File: config.mk
export PLATFORM = asap7
export DESIGN_NAME = match_sequencer
export DESIGN_NICKNAME = d
export VERILOG_FILES = /design/src/rtl/match_pkg.sv /design/src/rtl/match_sequencer_edge_rise.sv /design/src/rtl/match_sequencer.sv
export SDC_FILE = /design/constraint.sdc
export NUM_CORES = 1
export LEC_CHECK = 0
export BUFFER_PORTS_ARGS = -buffer_cell BUFx2_ASAP7_75t_R
export CAP_MARGIN = 10
export CORE_UTILIZATION = 30
export CORNER = TC
export CTS_BUF_LIST = BUFx8_ASAP7_75t_R
export DETAILED_ROUTE_END_ITERATION = 8
export PLACE_DENSITY = 0.59
export SLEW_MARGIN = 25
export SYNTH_ARGS = -nofsm -noshare
export SYNTH_HDL_FRONTEND = slang
export SYNTH_SLANG_ARGS = --single-unit
File: constraint.sdc
# times in ps, capacitances in fF
create_clock -name clk -period 280 [get_ports clk]
set_clock_uncertainty 15 [all_clocks]
set_input_delay 56 -clock clk [delete_from_list [all_inputs] [get_ports clk]]
set_output_delay 56 -clock clk [all_outputs]
set_load 3 [all_outputs]
File: src/rtl/match_pkg.sv
// Shared state encoding, widths and per-state control decode for the match sequencer.
package match_pkg;

  localparam int unsigned TOTAL_W_DEF = 8;
  localparam int unsigned CNT_W       = 8;
  localparam int unsigned LIVES_W     = 3;
  // SERVE counter start: one decrementing tick plus the expiring tick = two tick pulses
  localparam int unsigned SERVE_TICKS = 1;

  typedef enum logic [2:0] {
    ST_IDLE  = 3'd0,
    ST_READY = 3'd1,
    ST_SERVE = 3'd2,
    ST_RALLY = 3'd3,
    ST_PAUSE = 3'd4,
    ST_MISS  = 3'd5,
    ST_OVER  = 3'd6
  } state_t;

  typedef struct packed {
    logic start;
    logic clear;
    logic stall;
    logic game_over;
  } ctl_t;

  function automatic ctl_t ctl_of(input state_t s);
    ctl_t c;
    c = '0;
    case (s)
      ST_IDLE:  c.clear = 1'b1;
      ST_READY: c.clear = 1'b1;
      ST_SERVE: c.start = 1'b1;
      ST_RALLY: c = '0;
      ST_PAUSE: c.stall = 1'b1;
      ST_MISS:  c.stall = 1'b1;
      ST_OVER:  begin
        c.clear     = 1'b1;
        c.game_over = 1'b1;
      end
      default:  c.clear = 1'b1;
    endcase
    return c;
  endfunction

endpackage

File: src/rtl/match_sequencer_edge_rise.sv
// Registered rising-edge detector; the pulse appears one clk after the level rises.
module edge_rise (
  input  logic clk,
  input  logic rst_n,
  input  logic i_level,
  output logic o_rise
);

  logic r_prev;
  logic r_rise;

  always_ff @(posedge clk) begin
    if (!rst_n) begin
      r_prev <= 1'b0;
      r_rise <= 1'b0;
    end else begin
      r_prev <= i_level;
      r_rise <= i_level & ~r_prev;
    end
  end

  assign o_rise = r_rise;

endmodule

File: src/rtl/match_sequencer.sv
// Game-level sequencer driving the ball-motion block through serve/rally/miss/over.
// Optional HIGH_SCORE_EN adds a best_score register updated on entry to OVER.
module match_sequencer
  import match_pkg::*;
#(
  parameter int unsigned LIVES       = 3,
  parameter int unsigned READY_TICKS = 24,
  parameter int unsigned MISS_TICKS  = 48,
  parameter int unsigned TOTAL_W     = TOTAL_W_DEF
) (
  input  logic               clk,
  input  logic               rst_n,
  input  logic               tick,
  input  logic               key_start,
  input  logic               key_pause,
  input  logic               ball_break,
  input  logic [3:0]         rally_score,
  output logic               start,
  output logic               clear,
  output logic               stall,
  output logic [LIVES_W-1:0] lives,
  output logic [TOTAL_W-1:0] total_score,
  output logic [2:0]         state_code,
  output logic               game_over
`ifdef HIGH_SCORE_EN
  ,
  output logic [TOTAL_W-1:0] best_score
`endif
);

  localparam logic [CNT_W-1:0]   READY_LD   = CNT_W'(READY_TICKS);
  localparam logic [CNT_W-1:0]   MISS_LD    = CNT_W'(MISS_TICKS);
  localparam logic [CNT_W-1:0]   SERVE_LD   = CNT_W'(SERVE_TICKS);
  localparam logic [LIVES_W-1:0] LIVES_INIT = LIVES_W'(LIVES);

  logic w_start_rise;
  logic w_pause_rise;
  logic w_break_rise;

  edge_rise u_start_edge (.clk(clk), .rst_n(rst_n), .i_level(key_start),  .o_rise(w_start_rise));
  edge_rise u_pause_edge (.clk(clk), .rst_n(rst_n), .i_level(key_pause),  .o_rise(w_pause_rise));
  edge_rise u_break_edge (.clk(clk), .rst_n(rst_n), .i_level(ball_break), .o_rise(w_break_rise));

  state_t             r_state;
  ctl_t               r_ctl;
  logic [CNT_W-1:0]   r_cnt;
  logic               r_break_pend;
  logic [LIVES_W-1:0] r_lives;
  logic [TOTAL_W-1:0] r_total;

  logic [TOTAL_W:0]   w_sum;
  logic [TOTAL_W-1:0] w_total_sat;
  logic [LIVES_W-1:0] w_lives_dec;
  logic               w_expire;

  assign w_sum       = {1'b0, r_total} + {{(TOTAL_W-3){1'b0}}, rally_score};
  assign w_total_sat = w_sum[TOTAL_W] ? '1 : w_sum[TOTAL_W-1:0];
  assign w_lives_dec = (r_lives == '0) ? '0 : r_lives - 1'b1;
  assign w_expire    = tick && (r_cnt == '0);

  // Counter decrements by default; state-entry loads below override it.
  always_ff @(posedge clk) begin
    if (!rst_n) begin
      r_state      <= ST_IDLE;
      r_ctl        <= ctl_of(ST_IDLE);
      r_cnt        <= '0;
      r_break_pend <= 1'b0;
      r_lives      <= '0;
      r_total      <= '0;
    end else begin
      if (tick && (r_cnt != '0)) r_cnt <= r_cnt - 1'b1;
      case (r_state)
        ST_IDLE: if (w_start_rise) begin
          r_state      <= ST_READY;
          r_ctl        <= ctl_of(ST_READY);
          r_cnt        <= READY_LD;
          r_lives      <= LIVES_INIT;
          r_total      <= '0;
          r_break_pend <= 1'b0;
        end
        ST_READY: if (w_expire) begin
          r_state <= ST_SERVE;
          r_ctl   <= ctl_of(ST_SERVE);
          r_cnt   <= SERVE_LD;
        end
        ST_SERVE: if (w_expire) begin
          r_state <= ST_RALLY;
          r_ctl   <= ctl_of(ST_RALLY);
        end
        ST_RALLY: begin
          // A break latched during PAUSE is taken here, and break beats pause.
          if (w_break_rise || r_break_pend) begin
            r_state      <= ST_MISS;
            r_ctl        <= ctl_of(ST_MISS);
            r_cnt        <= MISS_LD;
            r_total      <= w_total_sat;
            r_lives      <= w_lives_dec;
            r_break_pend <= 1'b0;
          end else if (w_pause_rise) begin
            r_state <= ST_PAUSE;
            r_ctl   <= ctl_of(ST_PAUSE);
          end
        end
        ST_PAUSE: begin
          if (w_break_rise) r_break_pend <= 1'b1;
          if (w_pause_rise) begin
            r_state <= ST_RALLY;
            r_ctl   <= ctl_of(ST_RALLY);
          end
        end
        ST_MISS: if (w_expire) begin
          if (r_lives == '0) begin
            r_state <= ST_OVER;
            r_ctl   <= ctl_of(ST_OVER);
          end else begin
            r_state <= ST_READY;
            r_ctl   <= ctl_of(ST_READY);
            r_cnt   <= READY_LD;
          end
        end
        ST_OVER: if (w_start_rise) begin
          r_state <= ST_IDLE;
          r_ctl   <= ctl_of(ST_IDLE);
        end
        default: begin
          r_state <= ST_IDLE;
          r_ctl   <= ctl_of(ST_IDLE);
        end
      endcase
    end
  end

`ifdef HIGH_SCORE_EN
  logic [TOTAL_W-1:0] r_best;
  logic               w_enter_over;

  assign w_enter_over = (r_state == ST_MISS) && w_expire && (r_lives == '0);

  always_ff @(posedge clk) begin
    if (!rst_n) begin
      r_best <= '0;
    end else if (w_enter_over && (r_total > r_best)) begin
      r_best <= r_total;
    end
  end

  assign best_score = r_best;
`endif

  assign start       = r_ctl.start;
  assign clear       = r_ctl.clear;
  assign stall       = r_ctl.stall;
  assign game_over   = r_ctl.game_over;
  assign lives       = r_lives;
  assign total_score = r_total;
  assign state_code  = r_state;

endmodule

==> results of run 1 <==
==> path summary, 6_finish.rpt <==
kind,startpoint,end,cells past startpoint
setup / recovery,total_score[0],total_score[7],10
hold / removal,key_pause,u_pause_edge.o_rise,2
setup reg to reg,total_score[0],total_score[7],10
hold reg to reg,u_pause_edge.r_prev,u_pause_edge.o_rise,1
==> repair_timing <==
action,4_1_cts,5_1_grt
setup buffers,1,1
endpoints found under the setup margin,12,13
gates resized for setup,1,4
pin swaps,5,2
==> through the flow <==
step	total power (W)	cells	hold WS [ps]
2_1_floorplan	0.000334	213	33.3
5_1_grt	0.000526	339	12.0
3_5_place_dp	0.000387	330	34.5
3_3_place_gp	0.000387	330	33.9
4_1_cts	0.000508	338	11.0
6_report	0.000510	339	11.2
==> cells in the mapped netlist (all sizes together) <==
cell	n
BUF	8
NAND2	12
AND5	2
AO221	1
AOI211	2
AND4	6
OR5	1
AND2	14
OAI22	1
OR2	5
AND3	21
OR4	3
AO21	12
OA33	1
OA21	15
NOR3	1
AO32	2
AOI21	4
FA	2
DFFHQN	33
MAJ	1
OA211	6
INV	25
OR3	9
OAI21	4
XOR2	1
NOR2	17
XNOR2	4
==> logic make-up after synthesis <==
logic type               after synthesis  share of synthesized area
flip-flops                            33                      0.362
AO/OA/AOI/OAI                         48                      0.197
adder cells (fa/ha/maj)                3                     0.0203
buffers and inverters                 33                     0.0668
XOR/XNOR                               5                     0.0301
AND/OR/NAND/NOR                       91                      0.324
==> flip-flops by register name (all words and copies together) (netlist names) <==
name / flops
clear: 1
u_break_edge.o_rise: 1
u_pause_edge.o_rise: 1
lives: 3
u_start_edge.r_prev: 1
r_break_pend: 1
start: 1
state_code: 3
game_over: 1
stall: 1
u_pause_edge.r_prev: 1
r_cnt: 8
u_start_edge.o_rise: 1
u_break_edge.r_prev: 1
total_score: 8
==> report_power, final <==
| group | internal (W) | leakage (nW) | switching (W) |
|---|---|---|---|
| clock network | 0.0000732 | 1.46 | 0.0000471 |
| registers | 0.000169 | 7.38 | 0.0000146 |
| logic | 0.000115 | 25.9 | 0.0000922 |
| total | 0.000356 | 34.7 | 0.000154 |
==> per-layer routing <==
layer	wire length (um)	vias to the layer above	global-route usage	share of wire
M1	-	840	-	-
M6	0	0	0	0
M2	215	1048	0.108	0.42
M4	34	20	0.0192	0.066
M3	247	82	0.101	0.48
M7	0	-	0	0
M5	18	0	0.0159	0.035
==> cell type report <==
cell class,count,area (um2),share of cell area
Timing Repair Buffer,59,5.06,0.147
Clock inverter,1,0.0437,0.00127
Multi-Input combinational cell,147,15.4,0.449
Clock buffer,6,1.05,0.0305
Inverter,25,1.20,0.0347
Sequential cell,33,9.64,0.280
Tap cell,68,1.98,0.0576
==> impl_metrics.csv, run 1 <==
group,metric,value,unit
sta,hold_violations,0,
critical_path,cp-start-kind,"register",
critical_path,critical_path_class,"register to register",
place,gp_congestion,0.528,
die,initial_utilization,0.310,
grt,grt_start_max_net_pins,17,
final_layout,drive_above_1_share,0.458,
critical_path,crit_path_max_incr_delay,52,ps
critical_path,cp.required,300,ps
yosys,ys_seq_area_frac,0.362,
critical_path,path_delay_family,"compound AO/OA/AOI/OAI gates",
route,wl,515,um
clocking,worstSkewPairLatency,47,ps
critical_path,ff2ff_setup_slack,-25,ps
place,hpwlAfterDp,399,um
sta,timing.fmax,3280,MHz
critical_path,cpMaxStageDelayCell,"DFFHQNx1",
grt,grt_pass1_wl,870,um
yosys,synth-seq-cells,33,
sta,final-setup-viol-count,8,
route,final_antenna_net_count,0,
place,port_buffers,27,
clocking,cts_tree,"built",
grt,track_usage,0.0503,
route,drc_errors,0,
critical_path,end_kind,"register",
clocking,numCtsBuffers,5,
sta,rsz0062_at_grt,"true",
place,placed_cell_area,33.0,um2
sta,timing.final.crit_share,1.09,
job,maxCapViolations,0,
clocking,cts_hold_buf,0,
sta,finalSetupTns,-168,ps
yosys,netlist.area_leader.share,0.362,
route,drt-wirelength-per-cell,1.52,um
place,dp_worst_setup_slack,-42.7,ps
yosys,syn_area,26.6,um2
final_layout,antenna_cells,0,
route,drt_first_pass_iters,3,
clocking,cts_buffer_depth,2,
route,via_count,1990,
final_layout,final_common_cell,"DFFHQNx1",
final_layout,area_growth,29.3,%
final_layout,fillers,448,
die,fp.dieH,11.4,um
critical_path,critPathMaxFanout,3,
outcome,violations,"setup timing",
sta,report.final.slew_viol_count,0,
clocking,htree_num_levels,2,
final_layout,final_cell_mix,"32 x DFFHQNx1, 27 x BUFx2, 27 x BUFx3",
power,p_leak,34.7,nW
yosys,synthCells,213,
sta,setup_ws,-25.3,ps
yosys,ys_types,34,
sta,worst-slew-pin-transition,71.3,ps
grt,grt-ovfl-total,0,
yosys,yosysWarningCount,1,
sta,post-route-min-period,305,ps
clocking,cts.sinks,33,
final_layout,final_nets,283,
final_layout,final_cell_area,34.4,um2
die,std_cell_rows,34,
yosys,synth_area_leaders,"DFFHQNx1 36%, AND3x1 6.9%, OA21x2 5.8%, NOR2x1 5.6%, AND2x2 4.6%",
route,vias_per_cell,5.87,
final_layout,final_core_util,0.401,
critical_path,crit_arrival,326,ps
grt,grt_pass1_vias,1991,
route,drt_iter0_drc,39,
yosys,synthesis.nets,225,
die,die_x,11.4,um
die,pin_count,28,
power,peakVddDrop,4.02,mV
min_path,min_path_type,"input port to register",
yosys,syn_area_per_cell,0.125,um2
die,fp.dieArea,130,um2
clocking,root_buffer,"BUFx8",
critical_path,crit_path_cell_trace,"INVx2 > NAND2x2 > FAx1 > NOR2x1 > AO221x1 > AOI21x1 > BUFx3 > AND3x1 > AO21x1 > AND2x2",
power,powerDensity,14800,mW/mm2
yosys,yosysTopAreaCell,"DFFHQNx1",
clocking,clkTransAtPathRegs,15,ps
critical_path,critPathBufInv,2,
die,core,85.8,um2
outcome,status,"finished, violations left",
sta,slew_headroom,0.777,
(Power assumes the default switching activity.)
==> run 2: changes to the inputs <==
Settings changed: CORE_UTILIZATION 30 to 40, PLACE_DENSITY 0.59 to 0.71.
Clock period 280 ps to 270 ps, I/O delays scaled along.
==> run 2 against run 1 <==
  * The flow still finishes with violations (setup timing)
  * Flip-flop and latch count is the same
  * Core utilization increased by 15 points
  * Final area increased by 0.76%
  * Fmax fell by 0.74%
  * Combinational power increased by 3%
  * Clock power rose by 16%
  * Count of clock-buffer cells in the layout increased by 1
  * Critical path type unchanged
  * Hold slack worse by 1.3 ps
  * Critical endpoint unchanged
  * Die area shrank 21%
  * Via count grew 4.4%
  * Global-route usage increased by 1.5 points
==> impl_metrics.csv, run 2 (synthesized netlist as in run 1, its figures left out) <==
group,metric,value,unit
outcome,status,"finished, violations left",
outcome,violations,"setup timing",
sta,rsz0062_at_grt,"true",
sta,timing.fmax,3250,MHz
critical_path,critPathMaxFanout,3,
route,route.m4.wl,38,um
sta,setup_ws,-37.6,ps
clocking,numCtsBuffers,5,
route,drt_iter0_drc,32,
critical_path,cp-start-kind,"register",
critical_path,r2r_cells,10,
grt,grt_pass1_vias,2030,
clocking,root_buffer,"BUFx8",
critical_path,cpMaxStageDelayCell,"DFFHQNx1",
sta,slew_headroom,0.782,
power,peakVddDrop,3.59,mV
die,core,63.4,um2
critical_path,crit_arrival,328,ps
critical_path,critical_path_class,"register to register",
place,dp_worst_setup_slack,-50.2,ps
final_layout,final_cell_mix,"31 x DFFHQNx1, 30 x BUFx3, 26 x BUFx2",
final_layout,area_growth,30.3,%
die,fp.dieArea,103,um2
critical_path,cp.required,291,ps
place,dp_cells,323,
critical_path,end_kind,"register",
final_layout,antenna_cells,0,
clocking,cts_buffer_depth,2,
clocking,cts.sinks,33,
place,hpwlAfterDp,394,um
final_layout,final_common_cell,"DFFHQNx1",
place,gp_congestion,0.555,
power,powerDensity,15700,mW/mm2
sta,post-route-min-period,308,ps
sta,report.final.slew_viol_count,0,
route,drt_first_pass_iters,2,
route,drc_errors,0,
sta,timing.final.crit_share,1.14,
min_path,worstHoldPathCells,2,
grt,grt_pass1_wl,859,um
route,final_antenna_net_count,0,
clocking,htree_num_levels,2,
route,wl_m2,202,um
power,total_power,0.000544,W
sta,final-setup-viol-count,17,
power,p_leak,35.4,nW
critical_path,crit_path_cell_trace,"INVx2 > NAND2x2 > FAx1 > NOR2x1 > AO221x1 > AOI21x1 > BUFx3 > AND3x1 > AO21x1 > AND2x2",
final_layout,drive_above_1_share,0.469,
grt,grt-ovfl-total,0,
grt,track_usage,0.0648,
die,std_cell_rows,29,
sta,hold_violations,0,
clocking,worstSkewPairLatency,47,ps
job,maxCapViolations,0,
critical_path,crit_path_max_incr_delay,53,ps
final_layout,layout.cells.non_filler,333,
final_layout,final_cell_area,34.7,um2
die,fp.dieH,10.2,um
final_layout,final_nets,286,
clocking,clkTransAtPathRegs,14,ps
route,drt-wirelength-per-cell,1.51,um
die,die_x,10.2,um
route,m3WireLength,247,um
die,pin_count,28,
place,placed_cell_area,32.8,um2
die,initial_utilization,0.420,
sta,worst-slew-pin-transition,69.9,ps
clocking,cts_tree,"built",
final_layout,final_core_util,0.547,
route,via_count,2077,
min_path,min_path_type,"input port to register",
place,port_buffers,27,
grt,grt_start_max_net_pins,12,
route,vias_per_cell,6.24,
route,wl,503,um
clocking,cts_hold_buf,0,
==> run 2: worst max-delay path, delay by kind of cell (launching register included) <==
family	cells	cell delay, ps
AOI/OAI and AO/OA	3	77
adders and majority gates	1	38
buffers and inverters	2	40
DFF	1	53
and+or+nand+nor	4	72
==> run 2: per-layer routing <==
metal,track usage,up-vias,share of wire
M1,-,849,-
M6,0,0,0
M4,0.0246,14,0.076
M7,0,-,0
M2,0.136,1122,0.40
M3,0.134,92,0.49
M5,0.0197,0,0.030
==> run 2: through the flow <==
| stage | hold slack (ps) | setup TNS (ps) |
|---|---|---|
| 5_1_grt | 9.90 | -466 |
| 3_3_place_gp | 34.1 | -477 |
| 3_5_place_dp | 34.3 | -510 |
| 4_1_cts | 9.27 | -307 |
| 6_report | 9.91 | -300 |
| 2_1_floorplan | 33.3 | -299 |
==> run 2: worst paths after layout <==
check                 startpoint             endpoint  slack (ps)
max               total_score[0]       total_score[7]         -38
min                    key_pause  u_pause_edge.o_rise          10
max reg2reg       total_score[0]       total_score[7]         -38
min reg2reg  u_pause_edge.r_prev  u_pause_edge.o_rise          33
==> run 2: final cells by class <==
| type | count | area [um2] |
|---|---|---|
| clock buffer | 7 | 1.22 |
| clock inverter | 1 | 0.0583 |
| fill | 359 | 28.8 |
| inverter | 25 | 1.20 |
| multi-input combinational | 148 | 15.6 |
| sequential | 33 | 9.65 |
| tap | 58 | 1.69 |
| timing repair buffer | 61 | 5.25 |
==> run 2: repair_timing <==
item / in CTS / in global routing
setup endpoints to repair: 16 / 20
setup buffers: 1 / 0
endpoints found under the hold margin: 0 / 0
cloned: 1 / 0
gates resized for setup: 5 / 4
pin swaps: 10 / 10
==> run 2: power by group <==
group / leakage [nW] / switching (W) / internal (W)
Sequential: 7.43 / 0.0000169 / 0.000175
Clock: 1.72 / 0.0000506 / 0.0000884
Combinational: 26.3 / 0.0000944 / 0.000119
==> run 3: changes to the inputs <==
Settings changed: ABC_AREA set to 1, PLACE_DENSITY 0.71 to 0.7.
==> run 3 against run 2 <==
  * Largest power group unchanged
  * Final cell count grew 21%
  * Total power grew 54%
  * Wire length grew 11%
  * Synthesized cell count grew 22%
  * The run still ends with setup timing unresolved
  * Highest routed layer unchanged
  * Clock power shrank 15%
  * Hold slack lost 0.80 ps
  * Flip-flop and latch count is the same
  * Core utilization shrank 0.055 points
  * Via count grew 9.5%
  * Critical endpoint unchanged
  * Area after synthesis grew 19%
  * Register-to-register slack gained 27 ps
  * Critical path depth is the same
  * Largest cell class unchanged
==> impl_metrics.csv, run 3 <==
group,metric,value,unit
outcome,status,"finished, violations left",
outcome,violations,"setup timing",
final_layout,final_cell_area,41.8,um2
critical_path,crit_arrival,301,ps
grt,track_usage,0.0617,
critical_path,cp-start-kind,"register",
yosys,synth_top_flop_cell,"DFFHQNx1",
route,final_antenna_net_count,0,
yosys,async_flop_share,0,
power,powerDensity,20100,mW/mm2
min_path,min_path_type,"input port to register",
sta,whs,9.11,ps
power,p_leak,41.7,nW
yosys,ys_types,28,
yosys,ys_seq_area_frac,0.304,
die,fp.dieArea,119,um2
die,initial_utilization,0.414,
sta,rsz0062_at_grt,"true",
clocking,htree_num_levels,2,
yosys,syn_area,31.7,um2
yosys,yosysWarningCount,1,
final_layout,final_cell_mix,"38 x BUFx3, 37 x INVx1, 31 x DFFHQNx1",
sta,timing.fmax,3570,MHz
sta,final-setup-viol-count,8,
sta,worst-slew-pin-transition,62.7,ps
place,hpwlAfterDp,459,um
critical_path,r2r_cells,10,
grt,grt_pass1_vias,2283,
final_layout,drive_above_1_share,0.420,
die,fp.dieH,10.9,um
critical_path,crit_path_cell_trace,"INVx2 > NAND2x1 > FAx1 > INVx1 > BUFx3 > AOI22x1 > AOI21x1 > NOR2x1 > AND3x1 > OA21x2",
power,peakVddDrop,5.29,mV
sta,report.final.slew_viol_count,0,
sta,post-route-min-period,280,ps
job,maxCapViolations,0,
yosys,yosysMostFrequentCell,"INVx1",
sta,slew_headroom,0.804,
route,drc_errors,0,
clocking,cts.sinks,33,
grt,grt_start_max_net_pins,14,
final_layout,antenna_cells,0,
power,total_power,0.000840,W
route,drt_first_pass_iters,3,
yosys,synth_fa_ha_area_frac,0.0129,
critical_path,critical_path_class,"register to register",
grt,grt_pass1_wl,976,um
final_layout,multiInputGateArea,20.2,um2
final_layout,final_common_cell,"BUFx3",
clocking,root_buffer,"BUFx8",
yosys,synth_area_leaders,"DFFHQNx1 30%, AOI21x1 9.9%, NAND2x1 8.6%, NOR2x1 6.3%, OAI21x1 6.3%",
route,drt-wirelength-per-cell,1.39,um
sta,finalSetupTns,-29.9,ps
yosys,synth-simple-area-share,0.338,
yosys,synth_xor_area_frac,0.0405,
die,die_x,10.9,um
sta,hold_violations,0,
final_layout,final_nets,349,
critical_path,crit_path_max_incr_delay,57,ps
place,gp_congestion,0.527,
critical_path,cp.required,291,ps
yosys,synthesis.nets,271,
sta,timing.final.crit_share,1.04,
clocking,clkTransAtPathRegs,15,ps
clocking,numCtsBuffers,5,
final_layout,ff_latch_area,9.65,um2
place,port_buffers,27,
sta,setup_ws,-10.2,ps
yosys,yosysTopAreaCell,"DFFHQNx1",
yosys,synth.top_cells.by_count,"38 x INVx1, 33 x DFFHQNx1, 31 x NAND2x1",
route,drt_iter0_drc,40,
route,via_count,2275,
yosys,netlist.area_leader.share,0.304,
route,wl,560,um
critical_path,cpMaxStageDelayCell,"DFFHQNx1",
grt,grt-ovfl-total,0,
yosys,syn_area_per_cell,0.122,um2
place,placed_cell_area,39.0,um2
route,vias_per_cell,5.66,
die,std_cell_rows,32,
final_layout,final_core_util,0.546,
clocking,cts_buffer_depth,2,
min_path,worstHoldPathCells,2,
die,pin_count,28,
critical_path,end_kind,"register",
final_layout,fillers,404,
die,core,76.5,um2
critical_path,critPathMaxFanout,3,
final_layout,area_growth,31.8,%
yosys,synthCells,259,
yosys,synth-seq-cells,33,
clocking,cts_tree,"built",
clocking,worstSkewPairLatency,47,ps
yosys,synth_comb_area_leader,"simple AND/OR/NAND/NOR gates",
yosys,synth_compound_area_frac,0.225,
## run 3: cell types whose count changed after synthesis, moves of 7 or more
cell | previous run | this run
NAND2x1 | 11 | 31
NAND3x1 | 0 | 9
AOI21x1 | 4 | 27
AND3x1 | 21 | 9
INVx1 | 22 | 38
OA21x2 | 15 | 4
NOR2x2 | 0 | 7
OAI21x1 | 4 | 17
## run 3: critical path, delay by kind of cell (launching register included)
| kind | cells | cell delay (ps) |
|---|---|---|
| adders and majority gates | 1 | 28 |
| AOI/OAI and AO/OA | 3 | 54 |
| and+or+nand+nor | 3 | 58 |
| buffers and inverters | 3 | 57 |
| DFF | 1 | 57 |
## run 3: where the power goes
group          internal [W]  switching, W  total (W)
registers          0.000196     0.0000295   0.000226
logic              0.000227      0.000270   0.000496
clock network     0.0000654     0.0000522   0.000118
total              0.000488      0.000352   0.000840
## run 3: per-stage QoR
step	setup slack (ps)	instances
final	-10.2	402
after global routing	-22.0	402
after CTS	-9.30	400
after detailed placement	-22.2	385
after global placement	-20.3	385
after floorplan	-62.0	259
## run 3: worst paths after layout
path,startpoint,end,slack [ps]
max reg2reg,total_score[0],total_score[7],-10
min reg2reg,u_break_edge.r_prev,u_break_edge.o_rise,34
max,total_score[0],total_score[7],-10
min,key_start,u_start_edge.o_rise,9
## run 3: layout make-up
type | instances | share of cell area
clock buffers | 5 | 0.0209
clock inverters | 3 | 0.00384
flip-flops and latches | 33 | 0.231
multi-input cells | 178 | 0.484
well taps | 64 | 0.0447
inverters | 44 | 0.0520
repair buffers | 75 | 0.163
## run 3: kinds of logic (layout without fill, tap and decap cells)
kind of cell | count (synthesis) | in the layout
xor gates and xnor gates | 8 | 8
AOI/OAI and AO/OA | 63 | 63
adders and majority gates | 2 | 2
buffers and inverters | 49 | 127
and+or+nand+nor | 104 | 105
DFF | 33 | 33
## run 3: metal layers
layer	share of wire	routed length [um]	track usage	up-vias
M4	0.063	35	0.0207	17
M3	0.52	291	0.131	77
M7	0	0	0	-
M2	0.39	220	0.133	1212
M1	-	-	-	969
M5	0.021	12	0.0128	0
M6	0	0	0	0
## run 3: repair_timing
| item | CTS | global route |
|---|---|---|
| setup buffers | 6 | 3 |
| cloned | 1 | 0 |
| resized for setup | 8 | 15 |
| pin swaps | 6 | 20 |
| setup endpoints to repair | 12 | 24 |
| hold buffers | 0 | 0 |
